$ cat src/rtl/ws2812_tx.sv
// ws2812_tx -- WS2812 single-wire NRZ frame transmitter.
//
// Reads LED_CNT 24-bit GRB pixels one at a time through an index/data port
// and shifts them out MSB first (G7..G0, R7..R0, B7..B0). Each bit is a
// high pulse (T1H or T0H cycles) followed by a low tail, TBIT cycles in
// total. The latch period after the last bit is RESET_CYCLES cycles long.
//
// Ports
//   clk, rst_n     clock, asynchronous active-low reset
//   start_i        single-cycle frame request, honoured only while idle
//   pixel_idx_o    index of the pixel needed next (prefetched one bit early)
//   pixel_data_i   pixel at pixel_idx_o, {G,R,B}, combinational from source
//   led_o          WS2812 data line (registered)
//   busy_o         high from the accepted start until the latch period ends
//   done_o         one-cycle pulse in the final latch cycle
//
// Parameter legality: LED_CNT >= 1, 1 <= T0H < T1H < TBIT, RESET_CYCLES >= 2.
module ws2812_tx #(
  parameter int LED_CNT      = 3,
  parameter int TBIT         = 12,
  parameter int T0H          = 4,
  parameter int T1H          = 8,
  parameter int RESET_CYCLES = 600,
  localparam int IDX_W       = (LED_CNT > 1) ? $clog2(LED_CNT) : 1
) (
  input  logic             clk,
  input  logic             rst_n,
  input  logic             start_i,
  output logic [IDX_W-1:0] pixel_idx_o,
  input  logic [23:0]      pixel_data_i,
  output logic             led_o,
  output logic             busy_o,
  output logic             done_o
);

  localparam int CNT_MAX = (TBIT > RESET_CYCLES) ? TBIT : RESET_CYCLES;
  localparam int CNT_W   = $clog2(CNT_MAX + 1);

  // Terminal counts: counter value in the last cycle of each phase.
  localparam logic [CNT_W-1:0] HI1_LAST   = CNT_W'(T1H - 1);
  localparam logic [CNT_W-1:0] HI0_LAST   = CNT_W'(T0H - 1);
  localparam logic [CNT_W-1:0] LO1_LAST   = CNT_W'(TBIT - T1H - 1);
  localparam logic [CNT_W-1:0] LO0_LAST   = CNT_W'(TBIT - T0H - 1);
  // The final latch cycle is spent in IDLE with done_o high, so LATCH
  // itself lasts one cycle less than the full low period.
  localparam logic [CNT_W-1:0] LATCH_LAST = CNT_W'(RESET_CYCLES - 2);
  localparam logic [IDX_W-1:0] PIX_LAST   = IDX_W'(LED_CNT - 1);

  typedef enum logic [1:0] {
    IDLE  = 2'd0,
    HIGH  = 2'd1,
    LOW   = 2'd2,
    LATCH = 2'd3
  } state_t;

  state_t           state_q, state_d;
  logic [CNT_W-1:0] cnt_q, cnt_d;
  logic [23:0]      shift_q, shift_d;
  logic [4:0]       bit_q, bit_d;
  logic [IDX_W-1:0] pix_q, pix_d;
  logic [IDX_W-1:0] idx_q, idx_d;
  logic             led_q, led_d;
  logic             busy_q, busy_d;
  logic             done_q, done_d;

  logic [CNT_W-1:0] hi_last, lo_last;

  always_ff @(posedge clk or negedge rst_n) begin
    if (!rst_n) begin
      state_q <= IDLE;
      cnt_q   <= '0;
      shift_q <= '0;
      bit_q   <= '0;
      pix_q   <= '0;
      idx_q   <= '0;
      led_q   <= 1'b0;
      busy_q  <= 1'b0;
      done_q  <= 1'b0;
    end else begin
      state_q <= state_d;
      cnt_q   <= cnt_d;
      shift_q <= shift_d;
      bit_q   <= bit_d;
      pix_q   <= pix_d;
      idx_q   <= idx_d;
      led_q   <= led_d;
      busy_q  <= busy_d;
      done_q  <= done_d;
    end
  end

  always_comb begin
    state_d = state_q;
    cnt_d   = cnt_q + 1'b1;
    shift_d = shift_q;
    bit_d   = bit_q;
    pix_d   = pix_q;
    idx_d   = idx_q;
    led_d   = led_q;
    busy_d  = busy_q;
    done_d  = 1'b0;

    // shift_q[23] is the bit on the wire for both its HIGH and LOW phase;
    // the shift happens only when the bit is complete.
    hi_last = shift_q[23] ? HI1_LAST : HI0_LAST;
    lo_last = shift_q[23] ? LO1_LAST : LO0_LAST;

    unique case (state_q)
      IDLE: begin
        cnt_d = '0;
        led_d = 1'b0;
        if (start_i) begin
          shift_d = pixel_data_i;
          bit_d   = 5'd23;
          pix_d   = '0;
          busy_d  = 1'b1;
          led_d   = 1'b1;
          state_d = HIGH;
        end
      end

      HIGH: begin
        if (cnt_q == hi_last) begin
          cnt_d   = '0;
          led_d   = 1'b0;
          state_d = LOW;
        end
      end

      LOW: begin
        if (cnt_q == lo_last) begin
          cnt_d = '0;
          if (bit_q != 5'd0) begin
            shift_d = {shift_q[22:0], 1'b0};
            bit_d   = bit_q - 5'd1;
            led_d   = 1'b1;
            state_d = HIGH;
            // Entering the last bit of a non-final pixel: present the next
            // index now so the source has a full bit time to settle.
            if (bit_q == 5'd1 && pix_q != PIX_LAST)
              idx_d = pix_q + 1'b1;
          end else if (pix_q != PIX_LAST) begin
            shift_d = pixel_data_i;
            bit_d   = 5'd23;
            pix_d   = pix_q + 1'b1;
            led_d   = 1'b1;
            state_d = HIGH;
          end else begin
            idx_d   = '0;
            led_d   = 1'b0;
            state_d = LATCH;
          end
        end
      end

      LATCH: begin
        led_d = 1'b0;
        if (cnt_q == LATCH_LAST) begin
          cnt_d   = '0;
          busy_d  = 1'b0;
          done_d  = 1'b1;
          state_d = IDLE;
        end
      end

      default: begin
        cnt_d   = '0;
        led_d   = 1'b0;
        busy_d  = 1'b0;
        state_d = IDLE;
      end
    endcase
  end

  assign pixel_idx_o = idx_q;
  assign led_o       = led_q;
  assign busy_o      = busy_q;
  assign done_o      = done_q;

endmodule

$ cat config.mk
export PLATFORM = ihp-sg13g2
export DESIGN_NAME = ws2812_tx
export DESIGN_NICKNAME = d
export VERILOG_FILES = /design/src/rtl/ws2812_tx.sv
export SDC_FILE = /design/constraint.sdc
export NUM_CORES = 1
export LEC_CHECK = 0
export BUFFER_PORTS_ARGS = -buffer_cell sg13g2_buf_2
export CAP_MARGIN = 15
export CELL_PAD_IN_SITES_DETAIL_PLACEMENT = 1
export CELL_PAD_IN_SITES_GLOBAL_PLACEMENT = 1
export CORE_UTILIZATION = 52
export CTS_CLUSTER_DIAMETER = 40
export DETAILED_ROUTE_END_ITERATION = 10
export HOLD_SLACK_MARGIN = 0.02
export PLACE_DENSITY_LB_ADDON = 0.1
export SETUP_SLACK_MARGIN = 0.1
export SYNTH_ARGS = -nofsm -noshare
export SYNTH_HDL_FRONTEND = slang
export SYNTH_SLANG_ARGS = --single-unit
$ cat constraint.sdc
create_clock -name clk -period 2.3 [get_ports clk]
set_clock_uncertainty 0.2 [all_clocks]
set_input_delay 0.23 -clock clk [delete_from_list [all_inputs] [get_ports clk]]
set_output_delay 0.23 -clock clk [all_outputs]
set_load 0.02 [all_outputs]
==> impl_metrics.yaml, run 1 <==
status:
  status: "complete, no violations"
sta:
  min_period_ns: 1.88
  max_freq_mhz: 533
  post-route-period-util: 0.816
  setup_violations: 0
  worst_pin_slew_ns: 0.289
  max_slew_margin: 0.885
  hold_violations: 0
  slew_violations: 0
  setup_tns_ns: 0
  drv_fanout: 0
  grt_setup_unrepaired: "no"
min_path:
  hp-start: "pixel_data_i[8]"
  hp-class: "input port to flip-flop"
critical_path:
  crit_path_cell_trace: "or4_1 > or4_1 > a221oi_1 > buf_1 > buf_1 > mux2_2"
  critPathLaunch: "cnt_q[5]"
  slowest_delay_ns: 0.27
  regToRegStartpoint: "cnt_q[5]"
  cp_slowest_cell: "or4_1"
  crit_fanout: 8
  path_class: "flip-flop to flip-flop"
  worstSetupStartpointType: "flip-flop"
  cp-end-kind: "flip-flop"
  cp.arrival_ns: 1.79
  crit_required_ns: 2.21
synthesis:
  muxShareOfSynthArea: 0.186
  synth-compound-area-share: 0.0616
  ys_warn_count: 1
  synth_comb_area_leader: "multiplexers"
  yosys.area_share.simple: 0.148
  syn-cell-area_sq_um: 4530
  synth_seq_cells: 48
  syn_inst: 224
  synth-xor-area-share: 0.0352
  syn-num-nets: 251
  synth_cell_types: 31
  synth_flop_cell: "dfrbpq_1"
  avgSynthCellArea_sq_um: 20.2
  ys_seq_area_frac: 0.519
route:
  wl_metal4_microns: 102
  drc: 0
  routed_wl_microns: 7360
  wl_metal2_microns: 3920
  first_pass_iters: 4
  dr_wl_metal3_microns: 3340
  vias_per_cell: 6.34
  ant_nets: 0
  vias: 1732
  wire_per_inst_microns: 27.0
  drtIter0Drc: 81
floorplanning:
  die-area_sq_um: 16500
  core_area_sq_um: 8400
  fp.dieW_microns: 128
  rows: 24
  floorplan.initialDensity: 0.539
  die_h_microns: 128
  num_io_pins: 32
  n_tap_cell: 0
clock_tree:
  cts_buffer_depth: 2
  clk_pin_slew_worst_paths_ns: 0.04
  cts.sinks: 48
  cts-root-buf: "buf_4"
  htreeDepth: 3
  ctsHoldBuffers: 3
  cts_resized: 0
  cts_tree: "built"
  clock_latency_ns: 0.23
  cts_made_buffers: 9
  cts_setup_buffers: 0
global_routing:
  grt_use_total: 0.0668
  grt_pass1_wl_microns: 12000
  grt_max_degree: 9
  antenna_found_initial: 0
  grt_pass1_vias: 1963
  overflow: 0
layout:
  fin_cells: 273
  antenna_cells: 0
  area_growth_pct: 8.89
  nets: 302
  final_common_cell: "dfrbpq_1"
  most-common-layout-cells: "dfrbpq_1, mux2_1, buf_2"
  drive_above_1_share: 0.176
place:
  place.port_buffers: 31
  dp_cells: 261
  place.gp.congestion: 0.497
  hpwlAfterDp_microns: 5620
pwr:
  peakVddDrop_mv: 1.82
  p_leak_nw: 219
  powerDensity_nw_per_um2: 297
job:
  max-cap-violations: 0
-- cells by family (layout without fill, tap and decap cells) --
logic type | after synthesis | count (layout)
AO/OA/AOI/OAI | 27 | 27
XOR/XNOR | 11 | 11
buffers and inverters | 20 | 69
flip-flops | 48 | 48
multiplexers | 46 | 46
AND/OR/NAND/NOR | 72 | 72
-- flip-flops by register name, summed over array words and instances, names as in the netlist --
signal	cells
shift_q	24
cnt_q	10
bit_q	5
pix_q	2
pixel_idx_o	2
state_q	2
busy_o	1
done_o	1
led_o	1
-- Yosys cell counts (all sizes together), types with 2 or more instances --
library cell / n / area, sq um
a21o: 4 / 50.8
a21oi: 6 / 59.9
a22oi: 5 / 54.2
and2: 9 / 81.6
and4: 2 / 30.8
buf: 9 / 169
dfrbpq: 48 / 2350
inv: 11 / 59.9
mux2: 46 / 844
nand2: 10 / 72.6
nand2b: 6 / 54.4
nand3: 8 / 72.6
nand3b: 2 / 25.4
nand4: 4 / 43.5
nor2: 15 / 109
nor3: 7 / 63.5
nor4: 2 / 21.8
o21ai: 11 / 99.8
or4: 5 / 72.6
xnor2: 6 / 87.1
xor2: 5 / 72.6
-- worst max-delay path: cells and delay by family (launching register included) --
| kind | cells | cell delay [ns] |
|---|---|---|
| multiplexers | 1 | 0.23 |
| flip-flops | 1 | 0.22 |
| AO/OA/AOI/OAI | 1 | 0.15 |
| buffers and inverters | 2 | 0.45 |
| AND/OR/NAND/NOR | 2 | 0.52 |
-- path summary, 6_finish.rpt --
kind / to / slack (ns) / cells after the start
max: shift_q[15] / 0.42 / 6
min: shift_q[8] / 0.08 / 3
max reg2reg: shift_q[15] / 0.42 / 6
min reg2reg: led_o / 0.10 / 2
max in group asynchronous: state_q[1] / 0.95 / 4
min in group asynchronous: shift_q[17] / 0.38 / 2
-- power by group --
group          total (mW)  internal (mW)  switching, mW
Combinational      0.0437         0.0242         0.0195
Sequential           1.10           1.10              0
Clock               0.318          0.144          0.174
-- through the flow --
stage / area [sq um] / setup WS (ns) / util / total power [mW] / hold WS (ns)
2_1_floorplan: 4530 / 0.750 / - / 1.13 / 0.0759
3_3_place_gp: 4760 / 0.468 / 0.566 / 1.16 / 0.0906
3_5_place_dp: 4760 / 0.427 / 0.566 / 1.16 / 0.0937
4_1_cts: 4940 / 0.407 / 0.587 / 1.47 / 0.0618
5_1_grt: 4940 / 0.308 / 0.587 / 1.50 / 0.0568
6_report: 4940 / 0.423 / 0.587 / 1.46 / 0.0765
-- metal layers --
layer   vias to the layer above  part of all wire  track usage
Metal3                       13              0.45        0.104
Metal5                        -                 0            0
Metal1                      929                 -            -
Metal2                      790              0.53        0.171
Metal4                        0             0.014            0
-- final cells by class --
| class | instances | area (sq um) |
|---|---|---|
| multi-input combinational | 156 | 1950 |
| inverter | 11 | 59.9 |
| sequential | 48 | 2350 |
| timing repair buffer | 49 | 441 |
| clock buffer | 9 | 131 |
| fill | 528 | 3470 |
Note: power is estimated with default switching activity, not from simulation.
==> run 2, diff against run 1 <==
CORE_UTILIZATION = 43   (was 52)
clock period = 1.65 ns   (was 2.3 ns; I/O delays follow)
==> run 2 against run 1 <==
Effect of this change:
- setup slack got worse by 0.25 ns
- design area increased by 12%
- sequential power increased by 40%
- non-clock buffer count increased by 41
- critical endpoint is now shift_q[13]
- largest cell class unchanged
==> impl_metrics.yaml, run 2 (synthesis results as in run 1) <==
status:
  status: "complete, no violations"
job:
  max-cap-violations: 0
layout:
  final_common_cell: "dfrbpq_1"
  nets: 343
  fin_cells: 314
  largest_register_ffs: 24
  most-common-layout-cells: "dfrbpq_1, mux2_1, buf_2"
  area_growth_pct: 21.9
  top_register: "shift_q"
  top_regs: "shift_q x24, cnt_q x10, bit_q x5"
  antenna_cells: 0
  drive_above_1_share: 0.191
global_routing:
  grt_pass1_wl_microns: 12800
  grt_max_degree: 9
  metal3_usage: 0.0919
  grt_use_metal4: 0
  top_usage_layer: "Metal2"
  grt_pass1_vias: 2053
  overflow: 0
  antenna_found_initial: 0
  gr-usage-metal2: 0.154
  grt_use_total: 0.0595
critical_path:
  slowest_delay_ns: 0.24
  critPathLaunch: "shift_q[23]"
  crit_fanout: 8
  crit_family: "buffers and inverters"
  crit_required_ns: 1.57
  cp.arrival_ns: 1.40
  crit_cells: 6
  crit_end: "shift_q[13]"
  crit_path_cell_trace: "xnor2_1 > or4_1 > a221oi_1 > buf_4 > buf_8 > mux2_2"
  r2r_end: "shift_q[13]"
  worstSetupStartpointType: "flip-flop"
  path_class: "flip-flop to flip-flop"
  regToRegStartpoint: "shift_q[23]"
  reg2reg_slack_ns: 0.17
  rr_worst_depth: 6
  cp_slowest_cell: "or4_1"
  path_buf_inv: 2
  cp-end-kind: "flip-flop"
route:
  drtIter0Drc: 111
  dr_wl_metal3_microns: 3460
  routed_wl_microns: 7770
  wl_metal2_microns: 4300
  wl_metal4_microns: 9
  first_pass_iters: 4
  ant_nets: 0
  drc: 0
  wire_per_inst_microns: 24.7
  vias: 1834
  vias_per_cell: 5.84
sta:
  max_freq_mhz: 675
  hold_slack_ns: 0.0273
  drv_fanout: 0
  worst_pin_slew_ns: 0.247
  max_slew_margin: 0.902
  setup_tns_ns: 0
  min_period_ns: 1.48
  setup_violations: 0
  post-route-period-util: 0.897
  grt_setup_unrepaired: "no"
  slew_violations: 0
  hold_violations: 0
min_path:
  hp-class: "input port to flip-flop"
floorplanning:
  n_tap_cell: 0
  floorplan.initialDensity: 0.451
  rows: 26
  core_area_sq_um: 10000
  fp.dieW_microns: 138
  die_h_microns: 138
  die-area_sq_um: 19000
  num_io_pins: 32
clock_tree:
  cts_tree: "built"
  clock_latency_ns: 0.24
  clk_pin_slew_worst_paths_ns: 0.04
  cts-root-buf: "buf_4"
  cts_made_buffers: 9
  cts_buffer_depth: 2
  htreeDepth: 3
  cts.sinks: 48
place:
  place.gp.congestion: 0.482
  place.port_buffers: 31
  hpwlAfterDp_microns: 5920
  dp_cells: 279
pwr:
  powerDensity_nw_per_um2: 374
  power_mw: 2.07
  peakVddDrop_mv: 6.51
  p_leak_nw: 293
run 2: changes by cell type in the layout (fill, tap and decap cells not counted), sizes merged:
cell,before,now
buf,55,77
dlygate4sd3,3,22
run 2: worst min-delay path, stage by stage:
cell and delay, ns:
buf_2 0.06, mux2_1 0.09, mux2_1 0.09
run 2: worst min-delay path by stage:
| stage | start | endpoint | slack (ns) | cells past startpoint |
|---|---|---|---|---|
| after floorplan | rst_n | bit_q[0] | 0.06 | 0 |
| after global placement | led_o | led_o | 0.09 | 2 |
| after detailed placement | led_o | led_o | 0.1 | 2 |
| after CTS | pixel_data_i[13] | shift_q[13] | 0.02 | 3 |
| after global routing | pixel_data_i[15] | shift_q[15] | 0.02 | 3 |
| final | pixel_data_i[22] | shift_q[22] | 0.03 | 3 |
run 2: stage by stage:
step,utilization,cell area [sq um],setup slack (ns)
3_5_place_dp,0.495,4970,0.0701
4_1_cts,0.543,5460,0.100
3_3_place_gp,0.495,4970,0.0915
2_1_floorplan,-,4530,0.112
6_report,0.550,5530,0.169
5_1_grt,0.550,5530,0.0980
run 2: final cells by class:
class                      count  area [sq um]
multi-input combinational    156          1980
clock buffer                   9           131
inverter                      11          59.9
fill                         621          4520
timing repair buffer          90          1000
sequential                    48          2350
run 2: layer usage:
metal	vias to the layer above	part of all wire
Metal1	1011	-
Metal2	821	0.55
Metal3	2	0.44
Metal4	0	0.0012
Metal5	-	0
run 2: power breakdown:
part | internal (mW) | switching [mW]
Clock | 0.200 | 0.240
Combinational | 0.0593 | 0.0309
Sequential | 1.54 | 0
run 2: what timing repair did:
item                                    in CTS  in global routing
resized for setup                            1                  4
setup buffers                                1                  3
endpoints found under the hold margin       23                  1
hold buffers                                21                  1
endpoints found under the setup margin      21                 26
pin swaps                                    0                  3
==> run 3, diff against run 2 <==
HOLD_SLACK_MARGIN = 0.06   (was 0.02)
==> run 3 against run 2 <==
Effect of this change:
- routed wire length decreased by 0.45%
- register-to-register slack is essentially flat
- global-route usage about the same
- flip-flop and latch count is the same
- worst hold slack gained 0.074 ns
- sequential share of layout area shrank 0.50 points
- design area is 1.2% higher
- first-iteration DRC count is 31% lower
- cell count is 1.3% higher
- critical path depth did not move
- sequential power hardly changed
- critical path type unchanged
- critical endpoint unchanged
- largest power group unchanged
==> impl_metrics.yaml, run 3 (synthesis results as in run 1) <==
status:
  status: "complete, no violations"
global_routing:
  antenna_found_initial: 0
  grt_max_degree: 9
  grt_use_total: 0.0593
  overflow: 0
  grt_pass1_vias: 2073
  grt_pass1_wl_microns: 12800
floorplanning:
  die_h_microns: 138
  floorplan.initialDensity: 0.451
  fp.dieW_microns: 138
  n_tap_cell: 0
  rows: 26
  die-area_sq_um: 19000
  core_area_sq_um: 10000
  num_io_pins: 32
clock_tree:
  cts-root-buf: "buf_4"
  htreeDepth: 3
  cts_made_buffers: 9
  clock_latency_ns: 0.23
  cts_tree: "built"
  cts_buffer_depth: 2
  clk_pin_slew_worst_paths_ns: 0.04
  cts.sinks: 48
critical_path:
  worstSetupStartpointType: "flip-flop"
  cp-end-kind: "flip-flop"
  cp.arrival_ns: 1.39
  crit_fanout: 8
  path_buf_inv: 2
  cp_slowest_cell: "or4_1"
  crit_family: "buffers and inverters"
  crit_required_ns: 1.57
  path_class: "flip-flop to flip-flop"
  crit_path_cell_trace: "xnor2_1 > or4_1 > a221oi_1 > buf_4 > buf_8 > mux2_2"
  slowest_delay_ns: 0.24
min_path:
  hp-class: "flip-flop to flip-flop"
layout:
  nets: 347
  final_common_cell: "dfrbpq_1"
  area.sequential_sq_um: 2350
  area_growth_pct: 23.4
  top_register: "shift_q"
  fill_cells: 616
  antenna_cells: 0
  most-common-layout-cells: "dfrbpq_1, mux2_1, buf_2"
  multi_input_area_sq_um: 1980
  drive_above_1_share: 0.189
  finalInstanceArea_sq_um: 5590
  top_regs: "shift_q x24, cnt_q x10, bit_q x5"
  largest_register_ffs: 24
pwr:
  peakVddDrop_mv: 6.42
  powerDensity_nw_per_um2: 371
  p_leak_nw: 290
sta:
  post-route-period-util: 0.895
  max_slew_margin: 0.902
  min_period_ns: 1.48
  grt_setup_unrepaired: "no"
  setup_tns_ns: 0
  max_freq_mhz: 677
  worst_pin_slew_ns: 0.246
  drv_fanout: 0
  setup_violations: 0
  slew_violations: 0
  hold_violations: 0
route:
  first_pass_iters: 4
  ant_nets: 0
  vias_per_cell: 5.84
  routed_wl_microns: 7730
  wire_per_inst_microns: 24.3
  vias: 1857
  drc: 0
  drtIter0Drc: 77
place:
  place.gp.congestion: 0.482
  dpl_cell_area_sq_um: 4970
  place.port_buffers: 31
  hpwlAfterDp_microns: 5920
job:
  max-cap-violations: 0
## run 3: cell types whose count changed in the layout (fill, tap and decap cells not counted), sizes merged
cell,before,now
dlygate4sd3,22,26
## run 3: power breakdown
| part | total, mW | switching (mW) | internal [mW] |
|---|---|---|---|
| registers | 1.54 | 0 | 1.54 |
| clock network | 0.439 | 0.239 | 0.200 |
| logic | 0.0955 | 0.0311 | 0.0644 |
| total | 2.07 | 0.270 | 1.80 |
## run 3: stage by stage
stage / setup slack [ns] / power, mW / hold WS (ns) / instances / util
after CTS: 0.100 / 2.09 / 0.108 / 315 / 0.551
after floorplan: 0.112 / 1.57 / 0.0620 / 224 / -
final: 0.173 / 2.07 / 0.101 / 318 / 0.557
after detailed placement: 0.0701 / 1.62 / 0.0955 / 279 / 0.495
after global placement: 0.0915 / 1.62 / 0.0891 / 279 / 0.495
after global routing: 0.0980 / 2.13 / 0.118 / 318 / 0.557
## run 3: tightest hold or removal path: stages (launching register included)
cell and delay [ns]:
dfrbpq_1 0.18, inv_1 0.03, o21ai_1 0.05
## run 3: cell type report
| cell class | instances | share of cell area |
|---|---|---|
| Sequential cell | 48 | 0.421 |
| Timing Repair Buffer | 94 | 0.191 |
| Clock buffer | 9 | 0.0234 |
| Multi-Input combinational cell | 156 | 0.354 |
| Inverter | 11 | 0.0107 |
## run 3: what timing repair did
item                                   in CTS  in global routing
gates resized for setup                     1                  4
endpoints found under the hold margin      29                  0
hold buffers                               26                  0
setup buffers                               1                  3
pin swaps                                   0                  3
setup endpoints to repair                  21                 26
## run 3: path summary, 6_finish.rpt
path                              from           to  slack [ns]  depth (start not counted)
setup / recovery           shift_q[23]  shift_q[13]        0.17                          6
hold / removal              shift_q[0]   shift_q[0]        0.10                          2
setup reg to reg           shift_q[23]  shift_q[13]        0.17                          6
hold reg to reg             shift_q[0]   shift_q[0]        0.10                          2
max in group asynchronous        rst_n   shift_q[3]        0.51                          4
min in group asynchronous        rst_n     cnt_q[3]        0.32                          2
## run 3: metal layers
metal / share of wire / wire [microns] / vias up / track usage
Metal3: 0.45 / 3460 / 4 / 0.0919
Metal2: 0.55 / 4240 / 833 / 0.153
Metal5: 0 / 0 / - / 0
Metal1: - / - / 1020 / -
Metal4: 0.0050 / 39 / 0 / 0
